File: src/rtl/shift_pkg.sv
// shift_pkg: shared constants for the pipelined right shifter.
//   - Operation encoding for in_op (SRL/SRA/SRLW/SRAW).
//   - Datapath widths.
//   - Per-stage shift strides (16/4/1) and the shamt bit slice each stage consumes.
//   - Small decode helpers for the op field.
package shift_pkg;

    localparam logic [1:0] SHOP_SRL  = 2'b00;
    localparam logic [1:0] SHOP_SRA  = 2'b01;
    localparam logic [1:0] SHOP_SRLW = 2'b10;
    localparam logic [1:0] SHOP_SRAW = 2'b11;

    localparam int XLEN    = 64;
    localparam int SHAMT_W = 6;

    // Radix-4 decomposition: each stage consumes two shamt bits.
    localparam int STRIDE_S1 = 16;
    localparam int STRIDE_S2 = 4;
    localparam int STRIDE_S3 = 1;

    localparam int SEL_LSB_S1 = 4;
    localparam int SEL_LSB_S2 = 2;
    localparam int SEL_LSB_S3 = 0;

    // op[1] selects the 32-bit word form.
    function automatic logic op_is_word(input logic [1:0] op);
        return op[1];
    endfunction

    // op[0] selects an arithmetic (sign-filling) shift.
    function automatic logic op_is_arith(input logic [1:0] op);
        return op[0];
    endfunction

endpackage

File: src/rtl/srl_stage.sv
// srl_stage: one registered radix-4 right-shift step.
//   - Shifts up_data right by STRIDE * up_shamt[SEL_LSB+:2].
//   - Vacated top bits are filled with up_fill.
//   - The result is captured, together with the sideband, into a single register slice.
// Ports:
//   clk, rst_n, flush                       clock, async active-low reset, sync kill
//   up_valid/up_ready                       upstream handshake
//   up_data/up_shamt/up_fill/up_word/up_tag upstream payload
//   dn_valid/dn_ready                       downstream handshake
//   dn_data/dn_shamt/dn_fill/dn_word/dn_tag registered payload
module srl_stage
    import shift_pkg::*;
#(
    parameter int STRIDE  = 1,
    parameter int SEL_LSB = 0,
    parameter int TAG_W   = 5
) (
    input  logic               clk,
    input  logic               rst_n,
    input  logic               flush,
    input  logic               up_valid,
    output logic               up_ready,
    input  logic [XLEN-1:0]    up_data,
    input  logic [SHAMT_W-1:0] up_shamt,
    input  logic               up_fill,
    input  logic               up_word,
    input  logic [TAG_W-1:0]   up_tag,
    output logic               dn_valid,
    input  logic               dn_ready,
    output logic [XLEN-1:0]    dn_data,
    output logic [SHAMT_W-1:0] dn_shamt,
    output logic               dn_fill,
    output logic               dn_word,
    output logic [TAG_W-1:0]   dn_tag
);

    localparam int SH1 = STRIDE;
    localparam int SH2 = 2 * STRIDE;
    localparam int SH3 = 3 * STRIDE;

    logic [1:0]         sel;
    logic [XLEN-1:0]    shifted;
    logic               load;

    logic               valid_q, valid_d;
    logic [XLEN-1:0]    data_q, data_d;
    logic [SHAMT_W-1:0] shamt_q, shamt_d;
    logic               fill_q, fill_d;
    logic               word_q, word_d;
    logic [TAG_W-1:0]   tag_q, tag_d;

    always_comb begin
        sel     = up_shamt[SEL_LSB +: 2];
        shifted = up_data;
        case (sel)
            2'd0: shifted = up_data;
            2'd1: shifted = {{SH1{up_fill}}, up_data[XLEN-1:SH1]};
            2'd2: shifted = {{SH2{up_fill}}, up_data[XLEN-1:SH2]};
            2'd3: shifted = {{SH3{up_fill}}, up_data[XLEN-1:SH3]};
            default: shifted = up_data;
        endcase
    end

    // Handshake: a beat moves across a boundary only on a cycle where valid
    // and ready are both high. This slice is ready when it is empty or when its
    // own content leaves downstream in the same cycle, so a bubble is
    // collapsed while later stages stall. A stalled slice keeps its payload
    // untouched. flush empties the slice and wins over any transfer that cycle.
    assign up_ready = !valid_q || dn_ready;
    assign load     = up_valid && up_ready && !flush;

    always_comb begin
        valid_d = valid_q;
        data_d  = data_q;
        shamt_d = shamt_q;
        fill_d  = fill_q;
        word_d  = word_q;
        tag_d   = tag_q;
        if (flush) begin
            valid_d = 1'b0;
        end else if (up_ready) begin
            valid_d = up_valid;
        end
        if (load) begin
            data_d  = shifted;
            shamt_d = up_shamt;
            fill_d  = up_fill;
            word_d  = up_word;
            tag_d   = up_tag;
        end
    end

    always_ff @(posedge clk or negedge rst_n) begin
        if (!rst_n) begin
            valid_q <= 1'b0;
            data_q  <= '0;
            shamt_q <= '0;
            fill_q  <= 1'b0;
            word_q  <= 1'b0;
            tag_q   <= '0;
        end else begin
            valid_q <= valid_d;
            data_q  <= data_d;
            shamt_q <= shamt_d;
            fill_q  <= fill_d;
            word_q  <= word_d;
            tag_q   <= tag_d;
        end
    end

    assign dn_valid = valid_q;
    assign dn_data  = data_q;
    assign dn_shamt = shamt_q;
    assign dn_fill  = fill_q;
    assign dn_word  = word_q;
    assign dn_tag   = tag_q;

endmodule

File: src/rtl/srl64_pipe.sv
// srl64_pipe: three-stage pipelined RV64 right shifter (SRL, SRA, SRLW, SRAW).
//   - Input preparation builds the fill bit, the word operand and the effective shamt.
//   - Three srl_stage slices shift by 16/4/1 x two shamt bits each.
//   - Word results are sign-extended from bit 31 at the output.
// Ports:
//   clk, rst_n, flush            clock, async active-low reset, sync kill
//   in_valid/in_ready            input handshake (in_ready follows out_ready through the stages)
//   in_x, in_shamt, in_op, in_tag
//                                operand, shift count, operation, pass-through tag
//   out_valid/out_ready          output handshake
//   out_y, out_tag               result and its tag
module srl64_pipe
    import shift_pkg::*;
#(
    parameter int TAG_W = 5
) (
    input  logic             clk,
    input  logic             rst_n,
    input  logic             flush,
    input  logic             in_valid,
    output logic             in_ready,
    input  logic [63:0]      in_x,
    input  logic [5:0]       in_shamt,
    input  logic [1:0]       in_op,
    input  logic [TAG_W-1:0] in_tag,
    output logic             out_valid,
    input  logic             out_ready,
    output logic [63:0]      out_y,
    output logic [TAG_W-1:0] out_tag
);

    logic               prep_word;
    logic               prep_fill;
    logic [XLEN-1:0]    prep_data;
    logic [SHAMT_W-1:0] prep_shamt;

    // Word ops pre-fill the upper half so the 64-bit stages produce the right
    // low word; shamt[5] is dropped because word shifts only go up to 31.
    always_comb begin
        prep_word  = op_is_word(in_op);
        prep_fill  = op_is_arith(in_op) & (prep_word ? in_x[31] : in_x[63]);
        prep_data  = prep_word ? {{32{prep_fill}}, in_x[31:0]} : in_x;
        prep_shamt = prep_word ? {1'b0, in_shamt[4:0]} : in_shamt;
    end

    logic               s1_valid, s1_ready;
    logic [XLEN-1:0]    s1_data;
    logic [SHAMT_W-1:0] s1_shamt;
    logic               s1_fill, s1_word;
    logic [TAG_W-1:0]   s1_tag;

    logic               s2_valid, s2_ready;
    logic [XLEN-1:0]    s2_data;
    logic [SHAMT_W-1:0] s2_shamt;
    logic               s2_fill, s2_word;
    logic [TAG_W-1:0]   s2_tag;

    logic               s3_valid;
    logic [XLEN-1:0]    s3_data;
    logic [SHAMT_W-1:0] s3_shamt;
    logic               s3_fill, s3_word;
    logic [TAG_W-1:0]   s3_tag;

    srl_stage #(.STRIDE(STRIDE_S1), .SEL_LSB(SEL_LSB_S1), .TAG_W(TAG_W)) u_stage1 (
        .clk      (clk),
        .rst_n    (rst_n),
        .flush    (flush),
        .up_valid (in_valid),
        .up_ready (in_ready),
        .up_data  (prep_data),
        .up_shamt (prep_shamt),
        .up_fill  (prep_fill),
        .up_word  (prep_word),
        .up_tag   (in_tag),
        .dn_valid (s1_valid),
        .dn_ready (s1_ready),
        .dn_data  (s1_data),
        .dn_shamt (s1_shamt),
        .dn_fill  (s1_fill),
        .dn_word  (s1_word),
        .dn_tag   (s1_tag)
    );

    srl_stage #(.STRIDE(STRIDE_S2), .SEL_LSB(SEL_LSB_S2), .TAG_W(TAG_W)) u_stage2 (
        .clk      (clk),
        .rst_n    (rst_n),
        .flush    (flush),
        .up_valid (s1_valid),
        .up_ready (s1_ready),
        .up_data  (s1_data),
        .up_shamt (s1_shamt),
        .up_fill  (s1_fill),
        .up_word  (s1_word),
        .up_tag   (s1_tag),
        .dn_valid (s2_valid),
        .dn_ready (s2_ready),
        .dn_data  (s2_data),
        .dn_shamt (s2_shamt),
        .dn_fill  (s2_fill),
        .dn_word  (s2_word),
        .dn_tag   (s2_tag)
    );

    srl_stage #(.STRIDE(STRIDE_S3), .SEL_LSB(SEL_LSB_S3), .TAG_W(TAG_W)) u_stage3 (
        .clk      (clk),
        .rst_n    (rst_n),
        .flush    (flush),
        .up_valid (s2_valid),
        .up_ready (s2_ready),
        .up_data  (s2_data),
        .up_shamt (s2_shamt),
        .up_fill  (s2_fill),
        .up_word  (s2_word),
        .up_tag   (s2_tag),
        .dn_valid (s3_valid),
        .dn_ready (out_ready),
        .dn_data  (s3_data),
        .dn_shamt (s3_shamt),
        .dn_fill  (s3_fill),
        .dn_word  (s3_word),
        .dn_tag   (s3_tag)
    );

    // The last slice's shamt and fill have no consumer past the shifter.
    logic unused_s3;
    assign unused_s3 = ^{s3_shamt, s3_fill};

    // SRLW also sign-extends its 32-bit result (RV64 W-op rule).
    assign out_y     = s3_word ? {{32{s3_data[31]}}, s3_data[31:0]} : s3_data;
    assign out_valid = s3_valid;
    assign out_tag   = s3_tag;

endmodule

File: config.mk
export PLATFORM = asap7
export DESIGN_NAME = srl64_pipe
export DESIGN_NICKNAME = d
export VERILOG_FILES = /design/src/rtl/shift_pkg.sv /design/src/rtl/srl_stage.sv /design/src/rtl/srl64_pipe.sv
export SDC_FILE = /design/constraint.sdc
export NUM_CORES = 1
export LEC_CHECK = 0
export BUFFER_PORTS_ARGS = -buffer_cell BUFx2_ASAP7_75t_R
export CELL_PAD_IN_SITES_DETAIL_PLACEMENT = 1
export CELL_PAD_IN_SITES_GLOBAL_PLACEMENT = 1
export CORE_ASPECT_RATIO = 1.2
export CORE_MARGIN = 2
export CORE_UTILIZATION = 44
export CORNER = BC
export CTS_CLUSTER_DIAMETER = 10
export DETAILED_ROUTE_END_ITERATION = 8
export PLACE_DENSITY_LB_ADDON = 0.1
export SLEW_MARGIN = 10
export SYNTH_ARGS = -nofsm -noshare
export SYNTH_HDL_FRONTEND = slang
export SYNTH_SLANG_ARGS = --single-unit
File: constraint.sdc
# times in ps, capacitances in fF
create_clock -name clk -period 190 [get_ports clk]
set_input_delay 19 -clock clk [delete_from_list [all_inputs] [get_ports clk]]
set_output_delay 19 -clock clk [all_outputs]
set_load 5 [all_outputs]
==> results of run 1 <==
## cell families after synthesis
group                  count (synthesis)  synth area share
AO/OA/AOI/OAI                        645             0.338
buffers and inverters                392             0.110
AND/OR/NAND/NOR                      377             0.156
flip-flops                           221             0.395
other                                  1          0.000206
## worst reg2reg max path, stage by stage (launching register included)
cell and delay, ps:
DFFASRHQNx1 47, OR4x2 40, AND3x4 31, BUFx12f 20, OA211x2 30, AOI21x1 10
## cell usage after synthesis, drive strengths merged
library cell | number | area, um2
AND2 | 47 | 4.17
AND3 | 13 | 1.15
AND4 | 2 | 0.204
AO21 | 78 | 6.82
AO22 | 4 | 0.525
AO221 | 25 | 3.65
AO32 | 2 | 0.233
AOI21 | 80 | 9.33
AOI22 | 7 | 1.02
BUF | 179 | 14.1
DFFASRHQN | 221 | 83.8
INV | 213 | 9.35
NAND2 | 154 | 13.5
NOR2 | 26 | 2.33
OA21 | 174 | 17.8
OA211 | 259 | 30.2
OA22 | 6 | 0.875
OAI21 | 10 | 1.17
OR2 | 5 | 0.437
OR3 | 129 | 11.3
OR4 | 1 | 0.117
TIEHI | 1 | 0.0437
## where the power goes
| part | total [mW] | internal (mW) | switching [mW] |
|---|---|---|---|
| Combinational | 3.32 | 1.61 | 1.71 |
| Clock | 1.34 | 0.708 | 0.633 |
| Sequential | 2.53 | 2.20 | 0.332 |
| Total | 7.19 | 4.51 | 2.68 |
## timing repair
action | 4_1_cts | 5_1_grt
endpoints found under the hold margin | 108 | 0
cloned | 3 | 9
hold buffers | 126 | 0
setup endpoints to repair | 39 | 110
setup buffers | 1 | 9
pin swaps | 4 | 17
resized for setup | 46 | 42
## stage by stage
stage	power, mW	area [um2]	hold WS [ps]	TNS [ps]	std cells
6_report	7.19	253	3.95	-593	2265
5_1_grt	7.43	253	1.46	-1078	2265
4_1_cts	7.18	250	0.0900	-624	2248
3_5_place_dp	5.71	234	30.3	0	2095
3_3_place_gp	5.68	234	30.0	0	2095
2_1_floorplan	5.17	222	2.10	-88.8	1856
## flip-flops by register name (all words and copies together), names as in the netlist, 2 cells and up
signal	cells
u_stage2.dn_shamt	2
u_stage1.dn_data	64
u_stage2.dn_data	64
u_stage2.dn_tag	5
u_stage3.dn_data	64
u_stage3.dn_tag	5
u_stage1.dn_tag	5
u_stage1.dn_shamt	4
## cell type report
class	instances	area, um2
clock buffer	20	4.84
sequential	221	83.8
inverter	213	9.39
multi-input combinational	1023	105
tie	221	9.67
clock inverter	3	0.306
fill	3449	222
timing repair buffer	388	34.6
tap	176	5.13
## layer usage
metal	vias up	wire length (um)	GRT usage
M1	6316	-	-
M2	9659	2230	0.220
M3	761	2900	0.204
M4	98	422	0.0238
M5	0	166	0.0205
M6	0	0	0
M7	-	0	0
## how the worst min path moves through the flow
stage / from / end / cells past startpoint
floorplan: rst_n / u_stage1.dn_data[0]$_DFFE_PN0P_ / 0
global placement: rst_n / u_stage1.dn_tag[3]$_DFFE_PN0P_ / 1
detailed placement: rst_n / u_stage1.dn_tag[3]$_DFFE_PN0P_ / 1
CTS: in_x[61] / u_stage1.dn_data[45]$_DFFE_PN0P_ / 5
global route: in_x[61] / u_stage1.dn_data[45]$_DFFE_PN0P_ / 5
finish: in_x[61] / u_stage1.dn_data[45]$_DFFE_PN0P_ / 5
==> flow_metrics.py, run 1 <==
metrics = {
    "setup_path": {
        "r2r_slack_ps": -5,
        "cp_num_buf_inv": 2,
        "cp_slowest_cell": "DFFASRHQNx1",
        "crit_end": "out_y[34]",
        "cp.arrival_ps": 191,
        "critical_path.top_delay_family": "flip-flops",
        "end_kind": "primary output",
        "worst-path-stages": 4,
        "crit_path_start_kind": "register",
        "rr_startpoint": "u_stage3.dn_valid$_DFFE_PN0P_",
        "cp_cell_sequence": "NOR2x2 > BUFx6f > AOI21x1 > BUFx3",
        "crit_fanout": 11,
        "r2r-end": "u_stage1.dn_data[44]$_DFFE_PN0P_",
        "reg2reg_depth": 5,
        "crit_start": "u_stage3.dn_word$_DFFE_PN0P_",
        "criticalPathCategory": "register to primary output",
        "cpPeakStageDelay_ps": 51,
        "cp_data_required_time_ps": 171,
    },
    "die": {
        "io_pins": 153,
        "die_height_um": 28.0,
        "initial_core_util": 0.447,
        "core_um2": 475,
        "die_area_um2": 674,
        "num_rows": 88,
        "die_w_um": 24.0,
    },
    "logic_synthesis": {
        "syn_area_um2": 212,
        "syn_inst": 1636,
        "synth.avg_cell_area_um2": 0.130,
        "yosys.cell_types.count": 29,
        "yosys_register_bits": 221,
        "ys_seq_area_frac": 0.395,
        "yosysWarnings": 1,
    },
    "global_route": {
        "grt_pass1_vias": 15300,
        "gr-total-overflow": 0,
        "grt_pass1_wl_um": 8550,
        "grtUsageTotal": 0.0966,
        "grt_start_max_net_pins": 50,
    },
    "placed_design": {
        "dp_slack_ps": 1.97,
        "gp_congestion": 0.571,
        "place_hpwl_um": 4320,
        "port_buffers": 152,
    },
    "route": {
        "drtAntennaViolNets": 0,
        "vias": 16800,
        "wl_per_cell_um": 2.53,
        "first_iter_violations": 573,
        "drc": 0,
        "first_pass_iters": 4,
        "wl_um": 5720,
        "viasPerCell": 7.43,
    },
    "pwr": {
        "pwr_density_cell_mw_per_mm2": 28400,
        "peakVddDrop_mv": 8.90,
        "p_leak_nw": 134,
    },
    "sta": {
        "slew_violations": 0,
        "final-hold-violation-count": 0,
        "finalClockSkew_ps": 6.67,
        "setup_violations": 72,
        "fmax_ghz": 4.76,
        "relSlewSlack": 0.684,
        "rsz0062_at_grt": "yes",
        "fin_ws_ps": -20.2,
        "tightest_slew_ps": 101,
        "fin_crit_sh": 1.11,
        "fin_crit_ps": 210,
    },
    "hold_path": {
        "hold_class": "primary input to register",
    },
    "finish": {
        "fin_nets": 2164,
        "num_antenna_cells": 0,
        "final_common_cell": "OA211x2",
        "utilization": 0.533,
        "drive_gt1_frac": 0.438,
        "final_cell_mix": "OA211x2, BUFx2, DFFASRHQNx1, TIEHIx1, INVx1",
        "area_growth_pct": 19.3,
    },
    "clock_network": {
        "clock_latency_ps": 65,
        "cts_tree": "done",
        "cts_inserted_buffers": 14,
        "cts-root-buf": "BUFx8",
        "clock-sinks": 221,
        "path_clk_slew_ps": 13,
        "cts_buffer_depth": 3,
        "htreeDepth": 1,
    },
    "run_status": {
        "status": "complete, but fails checks",
        "violations": "setup timing",
    },
    "run": {
        "drv_cap": 0,
    },
}
(Power assumes the default switching activity.)
==> run 2: changes to the inputs <==
--- a/config.mk
+++ b/config.mk
@@ -9,7 +9,6 @@
 export CELL_PAD_IN_SITES_DETAIL_PLACEMENT = 1
 export CELL_PAD_IN_SITES_GLOBAL_PLACEMENT = 1
 export CORE_ASPECT_RATIO = 1.2
-export CORE_MARGIN = 2
 export CORE_UTILIZATION = 44
 export CORNER = BC
 export CTS_CLUSTER_DIAMETER = 10
==> run 2 against run 1 <==
Largest power group unchanged. Wire length shrank 2.2%. Largest cell class unchanged. Utilization grew 0.51 points. Register-to-register slack lost 4 ps. Combinational power hardly changed. Setup slack better by 1.7 ps. Hold slack got worse by 1.4 ps. Sequential power barely moved. The flow still finishes with violations (setup timing). Sequential share of layout area shrank 0.31 points. Critical path type unchanged. Power increased by 1.9%. Die area fell by 15%. First-iteration DRC count is 13% lower. Clock skew down 0.089 ps.
==> flow_metrics.py, run 2 (same netlist as run 1, synthesis figures left out) <==
metrics = {
    "finish": {
        "fillCellCount": 3399,
        "fin_nets": 2167,
        "utilization": 0.538,
        "fin_area_um2": 255,
        "final_cell_mix": "OA211x2, BUFx2, DFFASRHQNx1, TIEHIx1, INVx1",
        "num_antenna_cells": 0,
        "multi_input_area_um2": 105,
        "area_growth_pct": 20.4,
        "drive_gt1_frac": 0.441,
        "final_common_cell": "OA211x2",
        "register_area_um2": 83.8,
    },
    "run_status": {
        "status": "complete, but fails checks",
        "violations": "setup timing",
    },
    "clock_network": {
        "htreeDepth": 1,
        "clock_latency_ps": 64,
        "clock-sinks": 221,
        "path_clk_slew_ps": 18,
        "cts_inserted_buffers": 14,
        "cts_tree": "done",
        "cts-root-buf": "BUFx8",
        "cts_buffer_depth": 3,
    },
    "route": {
        "wl_m2_um": 2120,
        "wl_m3_um": 2950,
        "drtAntennaViolNets": 0,
        "drc": 0,
        "vias": 16800,
        "viasPerCell": 7.40,
        "wl_per_cell_um": 2.47,
        "wl_um": 5590,
        "dr_wl_m4_um": 383,
        "first_iter_violations": 497,
        "first_pass_iters": 4,
    },
    "sta": {
        "fin_crit_sh": 1.10,
        "slew_violations": 0,
        "final-hold-violation-count": 0,
        "hold_ws_ps": 2.57,
        "fin_crit_ps": 209,
        "tightest_slew_ps": 106,
        "rsz0062_at_grt": "yes",
        "fin_ws_ps": -18.5,
        "finalClockSkew_ps": 6.58,
        "relSlewSlack": 0.667,
        "setup_violations": 69,
        "fmax_ghz": 4.80,
    },
    "die": {
        "num_rows": 88,
        "core_um2": 475,
        "initial_core_util": 0.447,
        "die_w_um": 22.0,
        "io_pins": 153,
        "die_height_um": 26.0,
        "die_area_um2": 574,
    },
    "setup_path": {
        "criticalPathCategory": "register to primary output",
        "cp_num_buf_inv": 2,
        "cp_slowest_cell": "DFFASRHQNx1",
        "cpPeakStageDelay_ps": 52,
        "end_kind": "primary output",
        "cp_data_required_time_ps": 171,
        "cp.arrival_ps": 190,
        "crit_path_start_kind": "register",
        "critical_path.top_delay_family": "flip-flops",
        "crit_fanout": 8,
        "cp_cell_sequence": "NOR2x2 > BUFx12f > AOI21x1 > BUFx3",
    },
    "placed_design": {
        "gp_congestion": 0.559,
        "place_hpwl_um": 4130,
        "port_buffers": 152,
        "dp_slack_ps": -1.39,
        "place_area_um2": 235,
    },
    "pwr": {
        "peakVddDrop_mv": 10.1,
        "pwr_density_cell_mw_per_mm2": 28700,
        "p_leak_nw": 137,
        "total_power_mw": 7.33,
    },
    "global_route": {
        "gr-total-overflow": 0,
        "grtUsageTotal": 0.113,
        "grt_start_max_net_pins": 67,
        "grt_pass1_wl_um": 8350,
        "grt_pass1_vias": 15300,
    },
    "run": {
        "drv_cap": 0,
    },
    "hold_path": {
        "hold_class": "primary input to register",
    },
}
## run 2: changes by cell type in the layout (fill, tap and decap cells not counted), sizes merged
cell     before  now
CKINVDC       0    2
BUF         408  414
INV         216  213
OR3         130  129
## run 2: layout make-up
cell class,instances,area share
Inverter,213,0.0367
Timing Repair Buffer,392,0.140
Clock inverter,2,0.00263
Multi-Input combinational cell,1022,0.412
Tie cell,221,0.0379
Tap cell,176,0.0201
Clock buffer,22,0.0218
Sequential cell,221,0.328
## run 2: final timing paths
check,from,endpoint,slack [ps],depth (start not counted)
max,u_stage3.dn_word$_DFFE_PN0P_,out_y[62],-19,4
min,in_x[61],u_stage1.dn_data[45]$_DFFE_PN0P_,3,5
max reg2reg,u_stage3.dn_valid$_DFFE_PN0P_,u_stage1.dn_data[35]$_DFFE_PN0P_,-9,5
min reg2reg,u_stage2.dn_word$_DFFE_PN0P_,u_stage2.dn_word$_DFFE_PN0P_,40,1
max in group asynchronous,rst_n,u_stage3.dn_data[63]$_DFFE_PN0P_,140,4
min in group asynchronous,rst_n,u_stage2.dn_fill$_DFFE_PN0P_,7,4
## run 2: what timing repair did
| action | in CTS | in global routing |
|---|---|---|
| resized for setup | 49 | 43 |
| hold buffers | 124 | 0 |
| pin swaps | 2 | 17 |
| hold endpoints to repair | 148 | 0 |
| setup buffers | 1 | 11 |
| cloned | 3 | 10 |
| endpoints found under the setup margin | 53 | 136 |
## run 2: layer usage
| layer | part of all wire | vias to the layer above | track usage |
|---|---|---|---|
| M1 | - | 6321 | - |
| M2 | 0.38 | 9636 | 0.260 |
| M3 | 0.53 | 745 | 0.245 |
| M4 | 0.068 | 84 | 0.0201 |
| M5 | 0.026 | 0 | 0.0223 |
| M6 | 0 | 0 | 0 |
| M7 | 0 | - | 0 |
## run 2: power by group
part / leakage, nW / total [mW] / switching [mW] / internal (mW)
Sequential: 26.7 / 2.53 / 0.334 / 2.20
Clock: 5.70 / 1.47 / 0.646 / 0.824
Combinational: 104 / 3.32 / 1.70 / 1.62
## run 2: worst register-to-register path, stage delays in order, from the launching register on
cell	delay [ps]
DFFASRHQNx1	48
OR4x2	40
AND3x4	29
BUFx12f	20
OA211x2	35
AOI21x1	10
## run 2: per-stage QoR
step | instances | TNS [ps]
after floorplan | 1856 | -88.8
after global placement | 2097 | 0
after detailed placement | 2097 | -4.87
after CTS | 2249 | -639
after global routing | 2269 | -1019
final | 2269 | -680
